[src/rtl/phase_gen_if.sv]
// Configuration, control and phase-sample signals of the phase generator.
// The slave side is the generator; the master side drives config and consumes samples.
interface phase_gen_if #(
  parameter int ACC_W = 32,
  parameter int CNT_W = 16
);
  logic             cfg_we;
  logic [ACC_W-1:0] cfg_freq;
  logic [ACC_W-1:0] cfg_step;
  logic [CNT_W-1:0] cfg_len;
  logic [15:0]      cfg_offset;
  logic             start;
  logic             stop;
  logic [15:0]      source;
  logic             valid;
  logic             busy;
  logic             done;

  modport master (
    output cfg_we, cfg_freq, cfg_step, cfg_len, cfg_offset, start, stop,
    input  source, valid, busy, done
  );

  modport slave (
    input  cfg_we, cfg_freq, cfg_step, cfg_len, cfg_offset, start, stop,
    output source, valid, busy, done
  );
endinterface

[src/rtl/phase_gen.sv]
// Chirp-capable phase accumulator emitting bounded bursts of Q1.15 phase words,
// one per clock, for the downstream cosine stage.
//
// state  | meaning
// IDLE   | waiting for start; config writes accepted
// RUN    | emitting one sample per clock until the count expires or stop
// DONE   | one-cycle done pulse, then back to IDLE
module phase_gen #(
  parameter int ACC_W = 32,
  parameter int CNT_W = 16
) (
  input  logic        clk,
  input  logic        reset,
  phase_gen_if.slave  bus
);

  typedef enum logic [1:0] {
    S_IDLE = 2'd0,
    S_RUN  = 2'd1,
    S_DONE = 2'd2
  } state_t;

  state_t           state_q, state_d;
  logic [ACC_W-1:0] freq_q, freq_d;
  logic [ACC_W-1:0] step_q, step_d;
  logic [CNT_W-1:0] len_q, len_d;
  logic [15:0]      off_q, off_d;
  logic [ACC_W-1:0] acc_q, acc_d;
  logic [ACC_W-1:0] fcw_q, fcw_d;
  logic [CNT_W-1:0] cnt_q, cnt_d;
  logic [15:0]      source_q, source_d;
  logic             valid_q, valid_d;
  logic             done_q, done_d;

  always_ff @(posedge clk) begin
    if (!reset) begin
      state_q  <= S_IDLE;
      freq_q   <= '0;
      step_q   <= '0;
      len_q    <= '0;
      off_q    <= '0;
      acc_q    <= '0;
      fcw_q    <= '0;
      cnt_q    <= '0;
      source_q <= '0;
      valid_q  <= 1'b0;
      done_q   <= 1'b0;
    end else begin
      state_q  <= state_d;
      freq_q   <= freq_d;
      step_q   <= step_d;
      len_q    <= len_d;
      off_q    <= off_d;
      acc_q    <= acc_d;
      fcw_q    <= fcw_d;
      cnt_q    <= cnt_d;
      source_q <= source_d;
      valid_q  <= valid_d;
      done_q   <= done_d;
    end
  end

  always_comb begin
    state_d  = state_q;
    freq_d   = freq_q;
    step_d   = step_q;
    len_d    = len_q;
    off_d    = off_q;
    acc_d    = acc_q;
    fcw_d    = fcw_q;
    cnt_d    = cnt_q;
    source_d = source_q;
    valid_d  = 1'b0;
    done_d   = 1'b0;

    case (state_q)
      S_IDLE: begin
        if (bus.cfg_we) begin
          freq_d = bus.cfg_freq;
          step_d = bus.cfg_step;
          len_d  = bus.cfg_len;
          off_d  = bus.cfg_offset;
        end
        // A same-cycle config write does not affect this start: it uses the _q values.
        if (bus.start && !bus.stop) begin
          if (len_q != '0) begin
            state_d = S_RUN;
            acc_d   = '0;
            fcw_d   = freq_q;
            cnt_d   = len_q;
          end else begin
            state_d = S_DONE;
          end
        end
      end
      S_RUN: begin
        if (bus.stop) begin
          state_d = S_IDLE;
        end else begin
          source_d = acc_q[ACC_W-1 -: 16] + off_q;
          valid_d  = 1'b1;
          acc_d    = acc_q + fcw_q;
          fcw_d    = fcw_q + step_q;
          cnt_d    = cnt_q - CNT_W'(1);
          if (cnt_q == CNT_W'(1)) state_d = S_DONE;
        end
      end
      S_DONE: begin
        done_d  = 1'b1;
        state_d = S_IDLE;
      end
      default: state_d = S_IDLE;
    endcase
  end

  assign bus.source = source_q;
  assign bus.valid  = valid_q;
  assign bus.busy   = (state_q != S_IDLE);
  assign bus.done   = done_q;

endmodule

[src/flat_wrapper.sv]
// flat-port wrapper written by rule: the top's interface ports become plain ports
module phase_gen_flat 
#(
  parameter int ACC_W = 32,
  parameter int CNT_W = 16
)
  (clk, reset, bus_cfg_we, bus_cfg_freq, bus_cfg_step, bus_cfg_len, bus_cfg_offset, bus_start, bus_stop, bus_source, bus_valid, bus_busy, bus_done);
  phase_gen_if #(.ACC_W(ACC_W), .CNT_W(CNT_W)) bus_i ();
  input  logic clk;
  input  logic reset;
  input wire logic [$bits(bus_i.cfg_we)-1:0] bus_cfg_we;
  input wire logic [$bits(bus_i.cfg_freq)-1:0] bus_cfg_freq;
  input wire logic [$bits(bus_i.cfg_step)-1:0] bus_cfg_step;
  input wire logic [$bits(bus_i.cfg_len)-1:0] bus_cfg_len;
  input wire logic [$bits(bus_i.cfg_offset)-1:0] bus_cfg_offset;
  input wire logic [$bits(bus_i.start)-1:0] bus_start;
  input wire logic [$bits(bus_i.stop)-1:0] bus_stop;
  output wire logic [$bits(bus_i.source)-1:0] bus_source;
  output wire logic [$bits(bus_i.valid)-1:0] bus_valid;
  output wire logic [$bits(bus_i.busy)-1:0] bus_busy;
  output wire logic [$bits(bus_i.done)-1:0] bus_done;
  assign bus_i.cfg_we = bus_cfg_we;
  assign bus_i.cfg_freq = bus_cfg_freq;
  assign bus_i.cfg_step = bus_cfg_step;
  assign bus_i.cfg_len = bus_cfg_len;
  assign bus_i.cfg_offset = bus_cfg_offset;
  assign bus_i.start = bus_start;
  assign bus_i.stop = bus_stop;
  assign bus_source = bus_i.source;
  assign bus_valid = bus_i.valid;
  assign bus_busy = bus_i.busy;
  assign bus_done = bus_i.done;
  phase_gen #(.ACC_W(ACC_W), .CNT_W(CNT_W)) u_core (.clk(clk), .reset(reset), .bus(bus_i));
endmodule
[config.mk]
export PLATFORM = ihp-sg13g2
export DESIGN_NAME = phase_gen_flat
export DESIGN_NICKNAME = d
export VERILOG_FILES = /design/src/rtl/phase_gen_if.sv /design/src/rtl/phase_gen.sv /design/src/flat_wrapper.sv
export SDC_FILE = /design/constraint.sdc
export NUM_CORES = 1
export LEC_CHECK = 0
export BUFFER_PORTS_ARGS = -buffer_cell sg13g2_buf_2
export CAP_MARGIN = 10
export CELL_PAD_IN_SITES_DETAIL_PLACEMENT = 2
export CELL_PAD_IN_SITES_GLOBAL_PLACEMENT = 2
export CORE_UTILIZATION = 39
export DETAILED_ROUTE_END_ITERATION = 12
export PLACE_DENSITY_LB_ADDON = 0.1
export SETUP_SLACK_MARGIN = 0.3
export SYNTH_ARGS = -nofsm -noshare
export SYNTH_HDL_FRONTEND = slang
export SYNTH_SLANG_ARGS = --single-unit
[constraint.sdc]
create_clock -name clk -period 3.2 [get_ports clk]
set_clock_uncertainty 0.15 [all_clocks]
set_input_delay 0.16 -clock clk [delete_from_list [all_inputs] [get_ports clk]]
set_output_delay 0.16 -clock clk [all_outputs]
set_load 0.03 [all_outputs]
==> After elaboration in Yosys (flattened, before gate mapping) <==
Cells that the tools add are included.
{ "classes": {"n_addsub": 4, "eq_ne": 7, "mux": 19, "bitwise": 1, "reduce_logical": 11} }
{ "ops": {"columns": ["cell", "count"], "rows": [
  ["$mux W32", 6],
  ["$pmux W32 S2", 2],
  ["$add A32 B32 Y32", 2],
  ["$mux W16", 3],
  ["$pmux W16 S2", 1],
  ["$add A16 B16 Y16", 1],
  ["$eq A16 B1 Y1 const B", 1],
  ["$reduce_bool A16 Y1", 1],
  ["$sub A16 B1 Y16 const B", 1],
  ["$mux W2", 4],
  ["$reduce_and A2 Y1", 4],
  ["$ne A2 B1 Y1 const B", 2],
  ["$pmux W2 S2", 1],
  ["$reduce_and A4 Y1", 1],
  ["$reduce_bool A2 Y1", 2],
  ["$ne A3 B2 Y1 const B", 1],
  ["$eq A2 B1 Y1 const B", 1],
  ["$eq A2 B2 Y1 const B", 1],
  ["$logic_not A2 Y1", 1],
  ["$mux W1", 2],
  ["$ne A2 B2 Y1 const B", 1],
  ["$logic_and A1 B1 Y1", 1],
  ["$logic_not A1 Y1", 1],
  ["$not A1 Y1", 1]
]} }
{ "word_totals": {"regBits": 196, "word_cells": 53} }

==> Logic depth before layout (Yosys ltp) <==
Gate-level depths: netlist of run 1.
{ "depth": {"depth_word": 4, "mapped_depth": 17} }

==> Worst setup path before layout of run 1 <==
OpenSTA, ideal clock, no wires.
{ "synth_path": {"path_type": "flip-flop to flip-flop", "startpoint": "register u_core.fcw_q[0]", "endpoint": "register u_core.acc_q[30]", "setup_ps": 118, "arrival_ps": 2097, "required_ps": 2932, "setup_slack_ps": 835, "stages_incl_launch_ff": 17, "n_path_buf": 1, "period_less_slack_ps": 2365, "cell_sequence": "dfrbpq_1 > buf_16 > a22oi_1 > o21ai_1 > a21oi_2 > o21ai_1 > nand3b_1 > o21ai_1 > nand4_1 > nand3_1 > a21o_2 > nand4_1 > and3_1 > o21ai_1 > xnor2_1 > and2_1 > mux2_1"} }
{ "synth_via": {"elab_chain_cells": 3} }
{ "synth_lines": {"columns": ["item", "line_no", "source"], "rows": [
  ["start, declared", "phase_gen.sv:29", "logic [ACC_W-1:0] fcw_q, fcw_d;"],
  ["start signal, assigned", "phase_gen.sv:55", "fcw_q <= fcw_d;"],
  ["$add A32 B32 Y32", "phase_gen.sv:102", "acc_d = acc_q + fcw_q;"],
  ["$mux W32", "phase_gen.sv:97", "if (bus.stop) begin"],
  ["$pmux W32 S2", "phase_gen.sv:76", "case (state_q)"],
  ["end signal, assigned", "phase_gen.sv:42", "acc_q <= '0;"],
  ["end signal, assigned", "phase_gen.sv:54", "acc_q <= acc_d;"],
  ["end, declared", "phase_gen.sv:28", "logic [ACC_W-1:0] acc_q, acc_d;"]
]} }
No other way between the ends. The select of a mux whose other input is x is not followed.
A chain may end at the register's enable or synchronous reset.

==> Final worst setup path of run 1 <==
{ "layout_path": {"startpoint": "register u_core.fcw_q[9]", "endpoint": "register u_core.acc_q[27]"} }
The elaborated chain is that of the path after synthesis.

==> impl_metrics.env, run 1 <==
export IMPL_antenna_found_initial=0
export IMPL_hold_depth=4
export IMPL_p_sw_frac=0.240
export IMPL_antenna_cells=0
export IMPL_chipHeight_microns=280
export IMPL_irDropWorstVdd_uv=7300
export IMPL_grt_pass1_vias=13900
export IMPL_synth_ff_type="dfrbpq_1"
export IMPL_relSlewSlack=0.782
export IMPL_dp_hpwl_microns=47900
export IMPL_clkLatencyLatePin_ns=0.38
export IMPL_synth_area_leader_cell="dfrbpq_1"
export IMPL_synth_cells=1683
export IMPL_ys_seq_elements=196
export IMPL_slew_violations=0
export IMPL_final_cell_area_sq_mm=0.0291
export IMPL_final_setup_tns_ns=0
export IMPL_crit_arrival_ns=2.85
export IMPL_grt_total_usage=0.108
export IMPL_min_path_type="in -> reg"
export IMPL_powerDensity_mw_per_mm2=251
export IMPL_layout_nets=2261
export IMPL_intPower_uw=5540
export IMPL_synth_area_per_cell_sq_um=13.9
export IMPL_ff2ff_path_depth=18
export IMPL_regToRegSetupSlack_ns=0.47
export IMPL_hold_viol=0
export IMPL_fanout_violations=1
export IMPL_start_util=0.396
export IMPL_worstPathRequired_ns=3.32
export IMPL_path_cells="buf_1 > a22oi_1 > o21ai_1 > buf_1 > a221oi_1 > o21ai_1 > buf_4 > a21oi_1 > nor4_2 > a22oi_1 > nand2_1 > nor4_1 > nor3_1 > o21ai_1 > a21oi_1 > xnor2_1 > a21o_1 > a21o_1"
export IMPL_core_sq_mm=0.0592
export IMPL_drc=0
export IMPL_die_x_microns=280
export IMPL_row_count=64
export IMPL_numCtsBuffers=49
export IMPL_tap_cells=0
export IMPL_drive_gt1_frac=0.104
export IMPL_htree_levels=5
export IMPL_firstDrtPassIters=5
export IMPL_grt_max_degree=17
export IMPL_rsz0062_at_grt="true"
export IMPL_drv_cap=0
export IMPL_worst_setup_path_start_kind="flip-flop"
export IMPL_die_area_sq_mm=0.0785
export IMPL_crit_slowest_cell="dfrbpq_2"
export IMPL_n_fill_cell=3909
export IMPL_pwr_share_seq=0.513
export IMPL_regToRegEndpoint="u_core.acc_q[27]"
export IMPL_switchingPower_uw=1750
export IMPL_cp_num_buf_inv=3
export IMPL_grt_pass1_wl_microns=98900
export IMPL_pwr_share_clk=0.315
export IMPL_fin_crit_ns=2.73
export IMPL_cts_tree="built"
export IMPL_path_delay_family="compound AO/OA/AOI/OAI gates"
export IMPL_tightest_slew_ns=0.546
export IMPL_finalWirelength_microns=64800
export IMPL_io_buffers=119
export IMPL_critPathKind="reg -> reg"
export IMPL_period_share=0.853
export IMPL_overflow=0
export IMPL_syn2layout_area_growth_pct=23.9
export IMPL_synth_area_leaders="dfrbpq_1 (41%), a21oi_1 (7.8%), nand2_1 (7.0%), o21ai_1 (6.2%), nand3_1 (5.0%)"
export IMPL_gp_congestion=0.485
export IMPL_end_kind="flip-flop"
export IMPL_yosysUniqueCellTypes=37
export IMPL_via_per_inst=6.00
export IMPL_r2r_start="u_core.fcw_q[9]"
export IMPL_worstHoldStart="bus_cfg_we"
export IMPL_cts_sinks=196
export IMPL_post_drt_wl_per_cell_microns=30.0
export IMPL_yosysSeqAreaShare=0.410
export IMPL_combPwrFrac=0.173
export IMPL_cts_path_max_buffers=3
export IMPL_clk_pin_slew_worst_paths_ns=0.03
export IMPL_dr_total_vias=13000
export IMPL_synth_area_sq_mm=0.0234
export IMPL_synth_top_area_frac=0.410
export IMPL_dpl_cell_area_sq_mm=0.0255
export IMPL_status="finished, violations left"
export IMPL_synth_yosys_warnings=1
export IMPL_fmax_mhz=366
export IMPL_ant_nets=0
export IMPL_worstPathMaxFanout=7
export IMPL_failed_checks="fanout limit"
export IMPL_max_stage_delay_ns=0.22
export IMPL_io_pins=120
export IMPL_hold_path_endpoint="u_core.step_q[1]"
export IMPL_crit_top_cell="o21ai_1"
export IMPL_root_buffer="buf_8"
export IMPL_drtIter0Drc=646
export IMPL_setup_viol=0
export IMPL_leakage_uw=2.00
-- sequential cells by signal (all words and copies together) (netlist names), 2 cells and up --
| name | flops |
|---|---|
| u_core.freq_q | 32 |
| u_core.off_q | 16 |
| u_core.len_q | 16 |
| u_core.acc_q | 32 |
| u_core.step_q | 32 |
| u_core.state_q | 2 |
| u_core.cnt_q | 16 |
| u_core.bus.source | 16 |
| u_core.fcw_q | 32 |
-- area by class of cell --
| class | count | area [sq um] | area share |
|---|---|---|---|
| sequential | 196 | 9610 | 0.331 |
| tie | 196 | 1420 | 0.0490 |
| clock buffer | 49 | 1500 | 0.0518 |
| timing repair buffer | 397 | 4090 | 0.141 |
| multi-input combinational | 1257 | 12000 | 0.415 |
| clock inverter | 4 | 21.8 | 0.000749 |
| inverter | 63 | 359 | 0.0124 |
-- how the worst max path moves through the flow --
stage,start,to,slack [ns],cells after the start
after floorplan,u_core.fcw_q[0],u_core.acc_q[30],0.83,16
after global placement,u_core.fcw_q[0],u_core.fcw_q[30],0.40,15
after detailed placement,u_core.fcw_q[0],u_core.fcw_q[30],0.25,15
after CTS,u_core.fcw_q[0],u_core.fcw_q[21],0.33,15
after global routing,u_core.fcw_q[9],u_core.acc_q[30],0.24,19
final,u_core.fcw_q[9],u_core.acc_q[27],0.47,18
-- cells by family (layout without fill, tap and decap cells) --
| kind of cell | count (synthesis) | count (layout) | share of synthesized area |
|---|---|---|---|
| xor gates and xnor gates | 92 | 92 | 0.0570 |
| and+or+nand+nor | 679 | 679 | 0.244 |
| muxes | 8 | 8 | 0.00619 |
| buffers and inverters | 229 | 513 | 0.0808 |
| AOI/OAI and AO/OA | 478 | 478 | 0.202 |
| other | 1 | 196 | 0.000310 |
| DFF | 196 | 196 | 0.410 |
-- placed cells by master (no fill, tap or decap), types with 3 or more instances in the layout --
cell,count
nor3_2,7
nand3_1,129
dlygate4sd3_1,103
a21oi_1,195
buf_8,34
xnor2_1,69
a22oi_1,44
or2_2,6
and2_1,20
buf_2,129
nand3b_1,14
mux2_1,8
a221oi_1,26
o21ai_1,161
nor3_1,46
nand2_1,223
nand4_1,18
inv_2,3
nor2_2,4
dfrbpq_1,190
and3_1,3
nor2b_1,15
or3_1,12
inv_1,62
nor4_1,13
tiehi,196
nand2b_1,20
or2_1,22
buf_4,3
dfrbpq_2,6
or4_1,3
a21o_1,41
buf_1,161
a21oi_2,9
xor2_1,23
buf_16,16
nor2_1,121
-- tightest hold or removal path: stages --
cell	delay, ns
buf_2	0.14
buf_1	0.16
nand3_1	0.07
a21oi_1	0.05
-- cell usage after synthesis (8+ instances only) --
library cell  number
nand2_1          225
a21oi_1          201
dfrbpq_1         196
o21ai_1          161
buf_1            137
nand3_1          129
nor2_1           123
xnor2_1           69
inv_1             58
nor3_1            52
a22oi_1           44
a21o_1            42
a221oi_1          26
xor2_1            23
or2_1             22
and2_1            20
nand2b_1          20
nand4_1           18
nor2b_1           15
nand3b_1          14
nor4_1            14
or3_1             12
buf_4             11
buf_8             10
mux2_1             8
-- power by group through the flow --
stage	registers [uW]	logic [uW]	clock network, uW
6_report	3740	1260	2300
5_1_grt	3760	1410	2430
4_1_cts	3740	1230	2330
3_5_place_dp	3770	1140	0
3_3_place_gp	3760	1090	0
2_1_floorplan	3680	839	0
-- layer usage --
layer / routed length, microns / track usage / part of all wire / up-vias
Metal1: - / - / - / 6679
Metal3: 26600 / 0.162 / 0.41 / 187
Metal2: 37100 / 0.280 / 0.57 / 6103
Metal4: 1160 / 0.000219 / 0.018 / 2
Metal5: 17 / 0 / 0.00026 / -
-- metrics by stage --
| step | cells | utilization | setup WS [ns] | hold slack (ns) | power (uW) |
|---|---|---|---|---|---|
| 3_3_place_gp | 1981 | 0.431 | 0.400 | 0.133 | 4850 |
| 4_1_cts | 2141 | 0.486 | 0.333 | 0.0534 | 7300 |
| 2_1_floorplan | 1878 | - | 0.835 | 0.119 | 4520 |
| 5_1_grt | 2162 | 0.491 | 0.243 | 0.0896 | 7600 |
| 3_5_place_dp | 1981 | 0.431 | 0.245 | 0.144 | 4910 |
| 6_report | 2162 | 0.491 | 0.471 | 0.0887 | 7300 |
-- timing repair --
action	CTS	global route
hold endpoints to repair	102	0
pin swaps	1	20
hold buffers	103	0
gates resized for setup	0	30
endpoints found under the setup margin	6	18
setup buffers	4	21
No activity file was read; power rests on OpenSTA's default activity.
==> inputs of run 2 (changes only) <==
CORE_MARGIN = 20   (was default)
==> run 2 against run 1 <==
Compared with the run above:
- the flow still finishes with violations (fanout limit)
- worst hold slack lost 0.0032 ns
- utilization is essentially flat
- sequential share of layout area is essentially flat
- critical path type unchanged
- critical endpoint is now u_core.acc_q[30]
- largest cell class unchanged
==> impl_metrics.env, run 2 (same netlist as run 1, synthesis figures left out) <==
export IMPL_holdWs_ns=0.0855
export IMPL_antenna_found_initial=0
export IMPL_io_pins=120
export IMPL_top_layer="Metal4"
export IMPL_multi_input_area_sq_mm=0.0121
export IMPL_cp_num_buf_inv=2
export IMPL_worst_setup_path_start_kind="flip-flop"
export IMPL_root_buffer="buf_8"
export IMPL_path_cells="or2_1 > nand4_1 > a221oi_1 > nand2b_2 > a21oi_1 > nor4_2 > a22oi_1 > nand3_1 > a21o_2 > nand4_1 > buf_2 > buf_1 > a21o_1 > o21ai_1 > xnor2_1 > o21ai_1 > mux2_1"
export IMPL_drtIter0Drc=627
export IMPL_grt_max_degree=17
export IMPL_core_sq_mm=0.0592
export IMPL_htree_levels=5
export IMPL_chipHeight_microns=285
export IMPL_dr_total_vias=12900
export IMPL_fanout_violations=1
export IMPL_ant_nets=0
export IMPL_rsz0062_at_grt="true"
export IMPL_max_stage_delay_ns=0.26
export IMPL_drive_gt1_frac=0.102
export IMPL_clkLatencyLatePin_ns=0.39
export IMPL_antenna_cells=0
export IMPL_cts_path_max_buffers=3
export IMPL_crit_slowest_cell="dfrbpq_1"
export IMPL_die_area_sq_mm=0.0813
export IMPL_period_share=0.860
export IMPL_layout_common_cells="nand2_1 (225), tiehi (196), a21oi_1 (195)"
export IMPL_relSlewSlack=0.814
export IMPL_worstHoldStart="bus_cfg_we"
export IMPL_start_util=0.396
export IMPL_path_delay_family="simple AND/OR/NAND/NOR gates"
export IMPL_post_drt_wl_per_cell_microns=30.1
export IMPL_firstDrtPassIters=4
export IMPL_cts_sinks=196
export IMPL_worstPathRequired_ns=3.32
export IMPL_irDropWorstVdd_uv=8140
export IMPL_slew_violations=0
export IMPL_drc=0
export IMPL_crit_arrival_ns=2.87
export IMPL_n_fill_cell=3951
export IMPL_numCtsBuffers=49
export IMPL_mostFrequentLayoutCell="nand2_1"
export IMPL_grt_pass1_wl_microns=100000
export IMPL_r2r_start="u_core.fcw_q[13]"
export IMPL_final_setup_tns_ns=0
export IMPL_end_kind="flip-flop"
export IMPL_layout_nets=2263
export IMPL_failed_checks="fanout limit"
export IMPL_final_util=0.491
export IMPL_min_path_type="in -> reg"
export IMPL_grt_pass1_vias=14000
export IMPL_hold_viol=0
export IMPL_wl_metal2_microns=37200
export IMPL_die_x_microns=285
export IMPL_ff_latch_area_sq_mm=0.00961
export IMPL_dr_wl_metal4_microns=1510
export IMPL_leakage_uw=1.98
export IMPL_fin_crit_ns=2.75
export IMPL_io_buffers=119
export IMPL_metal3_length_microns=26500
export IMPL_critPathKind="reg -> reg"
export IMPL_row_count=64
export IMPL_status="finished, violations left"
export IMPL_powerDensity_mw_per_mm2=251
export IMPL_syn2layout_area_growth_pct=24.0
export IMPL_drv_cap=0
export IMPL_worstSetupStartpoint="u_core.fcw_q[13]"
export IMPL_gp_congestion=0.491
export IMPL_grt_total_usage=0.105
export IMPL_setup_viol=0
export IMPL_via_per_inst=5.96
export IMPL_clk_pin_slew_worst_paths_ns=0.03
export IMPL_cts_tree="built"
export IMPL_dp_hpwl_microns=48200
export IMPL_overflow=0
export IMPL_finalWirelength_microns=65200
export IMPL_fmax_mhz=363
export IMPL_worstPathMaxFanout=7
export IMPL_tightest_slew_ns=0.466
export IMPL_tap_cells=0
==> run 2: power by group <==
group / internal (uW) / total (uW) / switching (uW)
combinational: 468 / 1260 / 790
clock: 1490 / 2300 / 809
sequential: 3580 / 3740 / 155
==> run 2: cell type report <==
class	count	area share
clock buffer	49	0.0517
clock inverter	4	0.000749
inverter	63	0.0124
multi-input combinational	1257	0.415
sequential	196	0.331
tie	196	0.0489
timing repair buffer	399	0.141
==> run 2: worst register-to-register path, stage delays in order (launching register included) <==
cell	delay (ns)
dfrbpq_1	0.26
or2_1	0.17
nand4_1	0.17
a221oi_1	0.26
nand2b_2	0.17
a21oi_1	0.06
nor4_2	0.21
a22oi_1	0.18
nand3_1	0.09
a21o_2	0.12
nand4_1	0.10
buf_2	0.12
buf_1	0.07
a21o_1	0.12
o21ai_1	0.06
xnor2_1	0.13
o21ai_1	0.08
mux2_1	0.12
==> run 2: per-layer routing <==
layer / track usage / vias to the layer above
Metal3: 0.154 / 183
Metal1: - / 6688
Metal2: 0.278 / 6018
Metal4: 0.00298 / 0
Metal5: 0 / -
==> run 2: repair_timing <==
action | in CTS | in global routing
hold buffers | 103 | 0
gates cloned | 0 | 0
resized for setup | 1 | 25
setup buffers | 4 | 23
pin swaps | 1 | 18
endpoints found under the hold margin | 98 | 0
setup endpoints to repair | 5 | 21
==> run 2: worst paths after layout <==
| kind | endpoint | slack, ns | cells after the start |
|---|---|---|---|
| hold reg to reg | u_core.acc_q[22] | 0.14 | 1 |
| hold / removal | u_core.step_q[16] | 0.09 | 4 |
| setup reg to reg | u_core.acc_q[30] | 0.45 | 17 |
| setup / recovery | u_core.acc_q[30] | 0.45 | 17 |
==> run 2: stage by stage <==
step / instance area, sq um / std cells / setup slack (ns) / power (uW)
detailed placement: 25500 / 1981 / 0.266 / 4910
global placement: 25500 / 1981 / 0.399 / 4850
floorplan: 24900 / 1878 / 0.835 / 4520
CTS: 28800 / 2141 / 0.342 / 7290
finish: 29100 / 2164 / 0.448 / 7300
global route: 29100 / 2164 / 0.214 / 7600
